$ cat config.mk
export PLATFORM = asap7
export DESIGN_NAME = led_blink_sequencer
export DESIGN_NICKNAME = d
export VERILOG_FILES = /design/src/rtl/led_blink_sequencer.sv
export SDC_FILE = /design/constraint.sdc
export NUM_CORES = 1
export LEC_CHECK = 0
export BUFFER_PORTS_ARGS = -buffer_cell BUFx2_ASAP7_75t_R
export CAP_MARGIN = 15
export CORE_MARGIN = 3
export CORE_UTILIZATION = 30
export CORNER = BC
export DETAILED_ROUTE_END_ITERATION = 6
export GPL_ROUTABILITY_DRIVEN = 0
export PLACE_DENSITY_LB_ADDON = 0.2
export SYNTH_ARGS = -nofsm -noshare
export SYNTH_HDL_FRONTEND = slang
export SYNTH_SLANG_ARGS = --single-unit
$ cat constraint.sdc
# times in ps, capacitances in fF
create_clock -name i_clk -period 270 [get_ports i_clk]
set_input_delay 54 -clock i_clk [delete_from_list [all_inputs] [get_ports i_clk]]
set_output_delay 54 -clock i_clk [all_outputs]
set_load 0.5 [all_outputs]
$ cat src/rtl/led_blink_sequencer.sv
// led_blink_sequencer: single-command blink engine driving active-low LEDs from a prescaler tick.
// Define LED_PERSIST_EN to keep the LED lit in IDLE after a finite sequence completes.
module led_blink_sequencer #(
    parameter int CLK_HZ   = 27000000,
    parameter int TICK_HZ  = 1000,
    parameter int NUM_LEDS = 6,
    parameter int PER_W    = 16,
    parameter int CNT_W    = 8
) (
    input  logic                        i_clk,
    input  logic                        i_rst,
    input  logic                        i_cmd_valid,
    output logic                        o_cmd_ready,
    input  logic [$clog2(NUM_LEDS)-1:0] i_cmd_led,
    input  logic [PER_W-1:0]            i_cmd_period,
    input  logic [CNT_W-1:0]            i_cmd_count,
    input  logic                        i_abort,
    output logic [NUM_LEDS-1:0]         o_led,
    output logic                        o_busy,
    output logic                        o_done
);
    localparam int DIV   = CLK_HZ / TICK_HZ;
    localparam int PRE_W = $clog2(DIV);
    localparam int IDX_W = $clog2(NUM_LEDS);
`ifdef LED_PERSIST_EN
    localparam bit PERSIST = 1'b1;
`else
    localparam bit PERSIST = 1'b0;
`endif

    typedef enum logic [1:0] {IDLE, ON, OFF} state_t;

    state_t              r_state;
    logic [PRE_W-1:0]    r_pre;
    logic [PER_W-1:0]    r_tcnt;
    logic [PER_W-1:0]    r_per;
    logic [CNT_W-1:0]    r_rem;
    logic [IDX_W-1:0]    r_sel;
    logic [NUM_LEDS-1:0] r_led_n;
    logic                r_done;

    logic                w_accept;
    logic                w_idx_ok;
    logic                w_tick;
    logic                w_end;
    logic [NUM_LEDS-1:0] w_cmd_n;
    logic [NUM_LEDS-1:0] w_sel_n;

    assign o_cmd_ready = (r_state == IDLE) && !i_abort;
    assign w_accept    = i_cmd_valid && o_cmd_ready;
    assign w_idx_ok    = {1'b0, i_cmd_led} < (IDX_W + 1)'(NUM_LEDS);
    assign w_tick      = r_pre == PRE_W'(DIV - 1);
    assign w_end       = w_tick && (r_tcnt == r_per - 1'b1);
    assign w_cmd_n     = ~(NUM_LEDS'(1) << i_cmd_led);
    assign w_sel_n     = ~(NUM_LEDS'(1) << r_sel);

    assign o_led  = r_led_n;
    assign o_busy = r_state != IDLE;
    assign o_done = r_done;

    always_ff @(posedge i_clk) begin
        if (i_rst) begin
            r_state <= IDLE;
            r_pre   <= '0;
            r_tcnt  <= '0;
            r_per   <= '0;
            r_rem   <= '0;
            r_sel   <= '0;
            r_led_n <= '1;
            r_done  <= 1'b0;
        end else begin
            r_done <= 1'b0;
            r_pre  <= (w_accept || w_tick) ? '0 : r_pre + 1'b1;
            if (r_state == IDLE) begin
                // abort in IDLE only clears a persisted LED
                if (i_abort) begin
                    r_led_n <= '1;
                end else if (w_accept && w_idx_ok) begin
                    r_state <= ON;
                    r_sel   <= i_cmd_led;
                    r_per   <= (i_cmd_period == '0) ? PER_W'(1) : i_cmd_period;
                    r_rem   <= i_cmd_count;
                    r_tcnt  <= '0;
                    r_led_n <= w_cmd_n;
                end else if (w_accept) begin
                    r_done <= 1'b1;
                end
            end else if (i_abort) begin
                r_state <= IDLE;
                r_tcnt  <= '0;
                r_led_n <= '1;
                r_done  <= 1'b1;
            end else if (w_end) begin
                r_tcnt <= '0;
                if (r_state == ON) begin
                    r_state <= OFF;
                    r_led_n <= '1;
                end else if (r_rem == CNT_W'(1)) begin
                    r_state <= IDLE;
                    r_done  <= 1'b1;
                    r_led_n <= PERSIST ? w_sel_n : '1;
                end else begin
                    r_state <= ON;
                    r_led_n <= w_sel_n;
                    if (r_rem != '0) r_rem <= r_rem - 1'b1;
                end
            end else if (w_tick) begin
                r_tcnt <= r_tcnt + 1'b1;
            end
        end
    end
endmodule

==> results of run 1 <==
[state kept, by name (all words and copies together), names as in the netlist]
register / count
o_done: 1
o_led: 6
r_per: 16
r_pre: 15
r_rem: 8
r_sel: 3
r_state: 2
r_tcnt: 16
[routing by layer]
layer | part of all wire | track usage | vias up
M1 | - | - | 1904
M6 | 0 | 0 | 0
M3 | 0.46 | 0.07675 | 198
M5 | 0.066 | 0.02034 | 0
M7 | 0 | 0 | -
M4 | 0.050 | 0.01208 | 46
M2 | 0.42 | 0.09089 | 2533
[per-stage QoR]
| step | hold WS, ps | instance area [µm²] | setup WS, ps | TNS [ps] |
|---|---|---|---|---|
| finish | 26.50 | 72.04 | -2.814 | -22.21 |
| global route | 22.95 | 72.04 | -9.417 | -146.7 |
| CTS | 24.87 | 71.76 | -1.688 | -4.890 |
| detailed placement | 48.58 | 69.68 | -7.947 | -78.40 |
| global placement | 48.61 | 69.68 | -4.810 | -27.74 |
| floorplan | 46.61 | 60.23 | -18.12 | -219.7 |
[power breakdown]
| group | leakage, µW | switching, µW | internal, µW | total, µW |
|---|---|---|---|---|
| Sequential | 0.0108 | 16.1 | 401 | 417 |
| Clock | 0.00132 | 134 | 144 | 278 |
| Combinational | 0.0383 | 161 | 185 | 346 |
| Total | 0.0505 | 311 | 730 | 1040 |
[cell type report]
class	instances	area [µm²]	share of cell area
sequential	67	19.55	0.2714
clock inverter	1	0.07290	0.001012
inverter	36	1.575	0.02186
clock buffer	13	1.575	0.02186
timing repair buffer	112	9.579	0.1330
multi-input combinational	345	36.71	0.5096
tap	102	2.974	0.04129
[logic make-up after synthesis]
group           share of synthesized area
xor+xnor                          0.06719
buf+inv                           0.06572
compound gates                     0.2240
flops                              0.3274
simple gates                       0.3157
[what timing repair did]
item	4_1_cts	5_1_grt
pin swaps	4	5
gates resized for setup	3	3
setup buffers	4	2
gates cloned	0	0
endpoints found under the setup margin	12	26
[final timing paths]
check / start / end / slack, ps / cells after the start
worst max-delay path: r_per[2] / r_rem[0] / -3 / 9
worst max register to register: r_per[2] / r_rem[0] / -3 / 9
worst min-delay path: i_cmd_period[8] / r_per[8] / 27 / 2
worst min register to register: r_pre[3] / r_pre[3] / 49 / 2
[placed cells by master (no fill, tap or decap), drive strengths merged]
cell / n
AND2: 18
AND3: 32
AND4: 14
AND5: 4
AO21: 16
AO221: 3
AO32: 1
AOI21: 10
AOI211: 3
AOI22: 1
AOI221: 1
BUF: 125
DFFHQN: 67
INV: 37
NAND2: 43
NAND3: 2
NOR2: 12
OA21: 32
OA211: 29
OA22: 1
OAI21: 22
OR2: 12
OR3: 26
OR4: 28
OR5: 10
XNOR2: 20
XOR2: 5
[worst reg2reg max path: cells and delay by family (launching register included)]
kind / cells / stage delay [ps]
AOI/OAI and AO/OA: 3 / 59
xor gates and xnor gates: 1 / 26
buffers and inverters: 1 / 18
DFF: 1 / 40
and+or+nand+nor: 4 / 119
==> impl_metrics.toml, run 1 <==
[hold_path]
worst_hold_path_type = "in2reg"

[detailed_routing]
dr.pass1.iters = 3
dr_wl_m3_um = 633
viasPerCell = 6.925
first_iter_violations = 106
dr_wl_m4_um = 69
drt_wl_total_um = 1372
antenna_left = 0
vias = 4681
route.detailed.drc = 0
wl_m2_um = 578
wl_per_cell_um = 2.030

[layout]
area_growth_pct = 20.72
drive_gt1_frac = 0.4408
fin_cells = 676
final_core_util = 0.3726
n_antenna_cell = 0
num-fill-cells = 959
fin_nets = 602

[cts]
htree_levels = 3
clk_root_buffer_cell = "BUFx4"
cts_sinks = 67
cts_buffers = 9
clkLatencyLatePin_ps = 47
cts_tree = "done"
clk_pin_slew_ps = 16
cts_hold_buf = 0
cts_max_path_buffers = 2

[place]
dp_hpwl_um = 1047
dp.cells = 656
numPortBuffers = 39

[run_status]
violations = "setup timing"
outcome = "complete, but fails checks"

[critical_path]
slowest_delay_ps = 40
arrival_ps = 308
worstSetupPathType = "reg2reg"
slowest_stage = "DFFHQNx1"
crit_chain = "AND4x2 -> BUFx3 -> AND4x1 -> XNOR2x2 -> AO21x1 -> OR5x1 -> OA21x2 -> OR3x1 -> AOI221x1"
critPathTopFamily = "simple AND/OR/NAND/NOR gates"
setup.worst_path.end_class = "flip-flop"
cp-start-kind = "flip-flop"
critPathBufInv = 1
cp.required_ps = 305
cp_max_fo = 13

[synthesis]
netlist_area_um2 = 59.68
synth_cell_type_count = 33
synth_ff_type = "DFFHQNx1"
ys_seq_elements = 67
async_flop_share = 0
synth_cells = 476
yosys_warnings = 1
yosysMostFrequentCell = "DFFHQNx1"
synth.top_cell.area_share = 0.3274
synth_area_leaders = "DFFHQNx1, NAND2x1, OA211x2"
syn_area_per_cell_um2 = 0.1254
yosysSeqAreaShare = 0.3274
yosys.area.top_type = "DFFHQNx1"
synth_common_cells = "DFFHQNx1, NAND2x1, INVx1"
postSynthNetCount = 507

[timing]
hold_viol = 0
finalClockSkew_ps = 2.878
drv_slew = 0
setup_viol = 13
slew_headroom = 0.7548
tightest_slew_ps = 78.48
worst_slack_ps = -2.814
grt_setup_unrepaired = "true"
finalCriticalPeriod_ps = 272.8
min_period_over_period = 1.010
fmax_ghz = 3.666

[pwr]
power_uw = 1042
p_leak_uw = 0.05047
peakVddDrop_mv = 3.447
p_per_area_nw_per_um2 = 14460

[die]
die_width_um = 20.10
initial_core_util = 0.3087
ios = 40
rows = 51
die_h_um = 20.10
dieArea_um2 = 404.1
coreArea_um2 = 193.3

[global_route]
overflow = 0
grt_pass1_vias = 4405
grt_pass1_wl_um = 2169
grt_use_total = 0.04101
grt_max_degree = 34

[flow_run]
max_cap_violations = 0
No activity file was read; power rests on OpenSTA's default activity.
==> run 2, diff against run 1 <==
Settings changed: CORE_ASPECT_RATIO set to 0.6, CTS_CLUSTER_SIZE set to 30.
==> run 2 against run 1 <==
Against the previous run: clock skew grew 0.21 ps; the flow still finishes with violations (setup timing); critical path depth did not move; power up 14%; critical path type unchanged; largest power group unchanged; maximum frequency fell by 1.3%; routed wire length grew 8.0%; combinational power is 3% higher; via count rose by 5.2%; count of clock-buffer cells in the layout is 1 higher; setup slack worse by 3.6 ps; first-iteration DRC count is the same; sequential share of layout area down 0.62 points; highest routed layer unchanged; sequential cell count unchanged.
==> impl_metrics.toml, run 2 (synthesized netlist as in run 1, its figures left out) <==
[detailed_routing]
viasPerCell = 7.414
dr_wl_m3_um = 586
dr.pass1.iters = 4
wl_per_cell_um = 2.232
route.detailed.drc = 0
drt_wl_total_um = 1482
vias = 4923
antenna_left = 0
wl_m2_um = 723
first_iter_violations = 106
dr_wl_m4_um = 132

[hold_path]
worst_hold_path_type = "in2reg"
min_from = "i_cmd_period[12]"

[layout]
drive_gt1_frac = 0.4539
top_regs = "r_per: 16 flops, r_tcnt: 16 flops, r_pre: 15 flops"
n_antenna_cell = 0
final_cell_mix = "BUFx3, DFFHQNx1, NAND2x1"
num-fill-cells = 934
final_area_um2 = 73.72
final_common_cell = "BUFx3"
fin_nets = 612
final_core_util = 0.3858
area_growth_pct = 23.53

[timing]
tightest_slew_ps = 80.58
grt_setup_unrepaired = "true"
setup_tns_ps = -37.03
setup_viol = 14
worst_slack_ps = -6.404
drv_slew = 0
fmax_ghz = 3.618
finalCriticalPeriod_ps = 276.4
min_period_over_period = 1.024
slew_headroom = 0.7482
finalClockSkew_ps = 3.093
hold_viol = 0
whs_ps = 25.06

[global_route]
grt_use_total = 0.04314
overflow = 0
grt_max_degree = 22
grt_pass1_wl_um = 2253
grt_pass1_vias = 4314

[cts]
cts_buffers = 9
cts_tree = "done"
cts_sinks = 67
clk_root_buffer_cell = "BUFx4"
clk_pin_slew_ps = 18
clkLatencyLatePin_ps = 48
cts_hold_buf = 0
cts_max_path_buffers = 2
htree_levels = 3

[die]
ios = 40
dieArea_um2 = 409.7
die_h_um = 16.93
die_width_um = 24.21
coreArea_um2 = 191.1
rows = 39
initial_core_util = 0.3123

[critical_path]
worstSetupPathType = "reg2reg"
arrival_ps = 322
r2r_slack_ps = -6
setup.worst_path.end_class = "flip-flop"
cp_max_fo = 6
reg2reg_from = "r_per[3]"
cp-start-kind = "flip-flop"
startpoint = "r_per[3]"
cp.required_ps = 316

[pwr]
p_clk_frac = 0.347
seq_power_share = 0.352
power.internal_uw = 851.0
peakVddDrop_mv = 4.437
p_sw_uw = 332.5
power_uw = 1184
comb_power_share = 0.301
p_leak_uw = 0.05326
sw_frac_of_total = 0.2809
p_per_area_nw_per_um2 = 16060

[place]
numPortBuffers = 39
place_area_um2 = 69.12
dp_hpwl_um = 1127

[run_status]
violations = "setup timing"
outcome = "complete, but fails checks"

[flow_run]
max_cap_violations = 0
## run 2: cell type report
type | instances | area [µm²] | share of cell area
Sequential cell | 67 | 19.55 | 0.2652
Clock inverter | 2 | 0.1750 | 0.002373
Tap cell | 78 | 2.274 | 0.03085
Inverter | 36 | 1.575 | 0.02136
Multi-Input combinational cell | 345 | 36.93 | 0.5010
Timing Repair Buffer | 122 | 10.67 | 0.1448
Clock buffer | 14 | 2.537 | 0.03441
## run 2: stage by stage
stage | std cells | setup WS, ps
floorplan | 476 | -18.12
global placement | 633 | -6.079
detailed placement | 633 | -9.507
CTS | 653 | -5.626
global route | 664 | -12.26
finish | 664 | -6.404
## run 2: timing repair
action,in CTS,in global routing
setup buffers,2,11
cloned,2,0
gates resized for setup,5,4
setup endpoints to repair,19,32
pin swaps,5,4
## run 2: power by group through the flow
stage | combinational [µW] | sequential (µW) | clock (µW)
finish | 356 | 416 | 411
global route | 372 | 417 | 429
CTS | 345 | 417 | 416
detailed placement | 338 | 431 | 0
global placement | 337 | 431 | 0
floorplan | 260 | 433 | 0
## run 2: final timing paths
kind	cells after the start	end
worst max-delay path	9	r_tcnt[15]
worst min-delay path	2	r_per[12]
worst max register to register	9	r_tcnt[15]
worst min register to register	2	r_pre[3]
## run 2: critical path: stages (launching register included)
cell,delay [ps]
DFFHQNx1,41
AND4x2,34
AND3x4,24
XNOR2x2,25
OR4x1,26
OR5x2,37
OA21x2,27
BUFx6f,18
OA211x2,23
OA21x2,18
## run 2: layer usage
metal  vias up  share of wire  global-route usage
M4          42          0.089             0.01972
M3         223           0.40             0.06670
M2        2732           0.49              0.1130
M1        1926              -                   -
M5           0          0.026             0.01220
M6           0              0                   0
M7           -              0                   0
==> run 3, diff against run 2 <==
Settings changed: PLACE_DENSITY_LB_ADDON 0.2 to not set.
==> run 3 against run 2 <==
Against the previous run: the flow still finishes with violations (setup timing); setup slack got worse by 3.2 ps; power decreased by 7.8%; sequential share of layout area increased by 0.54 points; critical endpoint is now o_led[4]; largest cell class unchanged; largest power group unchanged; highest routed layer unchanged.
==> impl_metrics.toml, run 3 (synthesized netlist as in run 1, its figures left out) <==
[timing]
drv_slew = 0
finalClockSkew_ps = 4.167
hold_viol = 0
min_period_over_period = 1.036
grt_setup_unrepaired = "true"
slew_headroom = 0.7578
fmax_ghz = 3.576
tightest_slew_ps = 77.49
worst_slack_ps = -9.619
finalCriticalPeriod_ps = 279.6
setup_viol = 27

[cts]
clk_pin_slew_ps = 19
cts_buffers = 9
htree_levels = 3
cts_hold_buf = 0
clkLatencyLatePin_ps = 49
clk_root_buffer_cell = "BUFx4"
cts_max_path_buffers = 2
cts_sinks = 67
cts_tree = "done"

[pwr]
peakVddDrop_mv = 3.505
p_per_area_nw_per_um2 = 15100
p_leak_uw = 0.05135
power_uw = 1091

[global_route]
grt_use_total = 0.04091
grt_max_degree = 33
grt_pass1_wl_um = 2172
grt_pass1_vias = 4186
overflow = 0

[detailed_routing]
first_iter_violations = 115
viasPerCell = 7.327
drt_wl_total_um = 1436
wl_per_cell_um = 2.192
vias = 4799
antenna_left = 0
route.detailed.drc = 0
dr.pass1.iters = 4

[critical_path]
slowest_delay_ps = 42
crit_chain = "AND4x2 -> AND3x4 -> XNOR2x2 -> OR4x1 -> OR5x2 -> OA21x2 -> BUFx4f -> OR4x1 -> OA21x2"
reg2reg_depth = 9
cp-start-kind = "flip-flop"
arrival_ps = 325
slowest_stage = "DFFHQNx1"
cp_max_fo = 5
setup.worst_path.end_class = "flip-flop"
cp.required_ps = 315
worstSetupPathType = "reg2reg"

[layout]
fin_nets = 604
final_area_um2 = 72.24
top_regs = "r_per: 16 flops, r_tcnt: 16 flops, r_pre: 15 flops"
final_cell_mix = "DFFHQNx1, BUFx3, NAND2x1"
drive_gt1_frac = 0.4506
final_common_cell = "DFFHQNx1"
n_antenna_cell = 0
area_growth_pct = 21.06
fin_cells = 655

[place]
numPortBuffers = 39
dp.cells = 630
dp_hpwl_um = 1091
place_area_um2 = 68.98

[hold_path]
hold-path-cell-count = 2
worst_hold_path_type = "in2reg"

[run_status]
outcome = "complete, but fails checks"
violations = "setup timing"

[die]
coreArea_um2 = 191.1
rows = 39
dieArea_um2 = 409.7
initial_core_util = 0.3123
ios = 40
die_h_um = 16.93
die_width_um = 24.21

[flow_run]
max_cap_violations = 0
## run 3: area by class of cell
type | count | area, µm²
fill | 874 | 118.8
timing repair buffer | 114 | 9.914
sequential | 67 | 19.55
clock inverter | 2 | 0.1750
multi-input combinational | 345 | 36.97
tap | 78 | 2.274
inverter | 36 | 1.575
clock buffer | 13 | 1.779
## run 3: through the flow
| stage | util | setup slack (ps) | hold slack [ps] | TNS (ps) |
|---|---|---|---|---|
| global placement | 0.3610 | -2.332 | 48.40 | -6.834 |
| global route | 0.3781 | -13.50 | 23.11 | -247.7 |
| detailed placement | 0.3610 | -5.754 | 48.41 | -43.99 |
| CTS | 0.3713 | -5.835 | 23.93 | -32.27 |
| finish | 0.3781 | -9.619 | 24.32 | -131.6 |
| floorplan | - | -18.12 | 46.61 | -219.7 |
## run 3: final timing paths
path	startpoint	to	slack [ps]
max reg2reg	r_per[3]	o_led[4]	-10
min	i_cmd_period[5]	r_per[5]	24
max	r_per[3]	o_led[4]	-10
min reg2reg	r_pre[3]	r_pre[3]	49
## run 3: metal layers
metal	track usage	share of wire	wire (µm)	vias up
M1	-	-	-	1909
M2	0.1104	0.48	694	2585
M3	0.05997	0.38	539	260
M4	0.01944	0.11	155	45
M5	0.01132	0.033	47	0
M6	0	0	0	0
M7	0	0	0	-
## run 3: worst max-delay path: cells and delay by family (launching register included)
kind                   cells  cell delay, ps
flip-flops                 1              42
AND/OR/NAND/NOR            5             146
XOR/XNOR                   1              25
AO/OA/AOI/OAI              2              41
buffers and inverters      1              19
## run 3: timing repair
item	in CTS	in global routing
gates resized for setup	0	8
setup endpoints to repair	13	31
gates cloned	0	2
pin swaps	2	6
endpoints found under the hold margin	0	0
setup buffers	0	8
## run 3: power breakdown
group          leakage [µW]  internal (µW)  total (µW)  switching, µW
Clock               0.00163            172         319            147
Combinational        0.0389            190         356            165
Sequential           0.0108            400         417           16.2
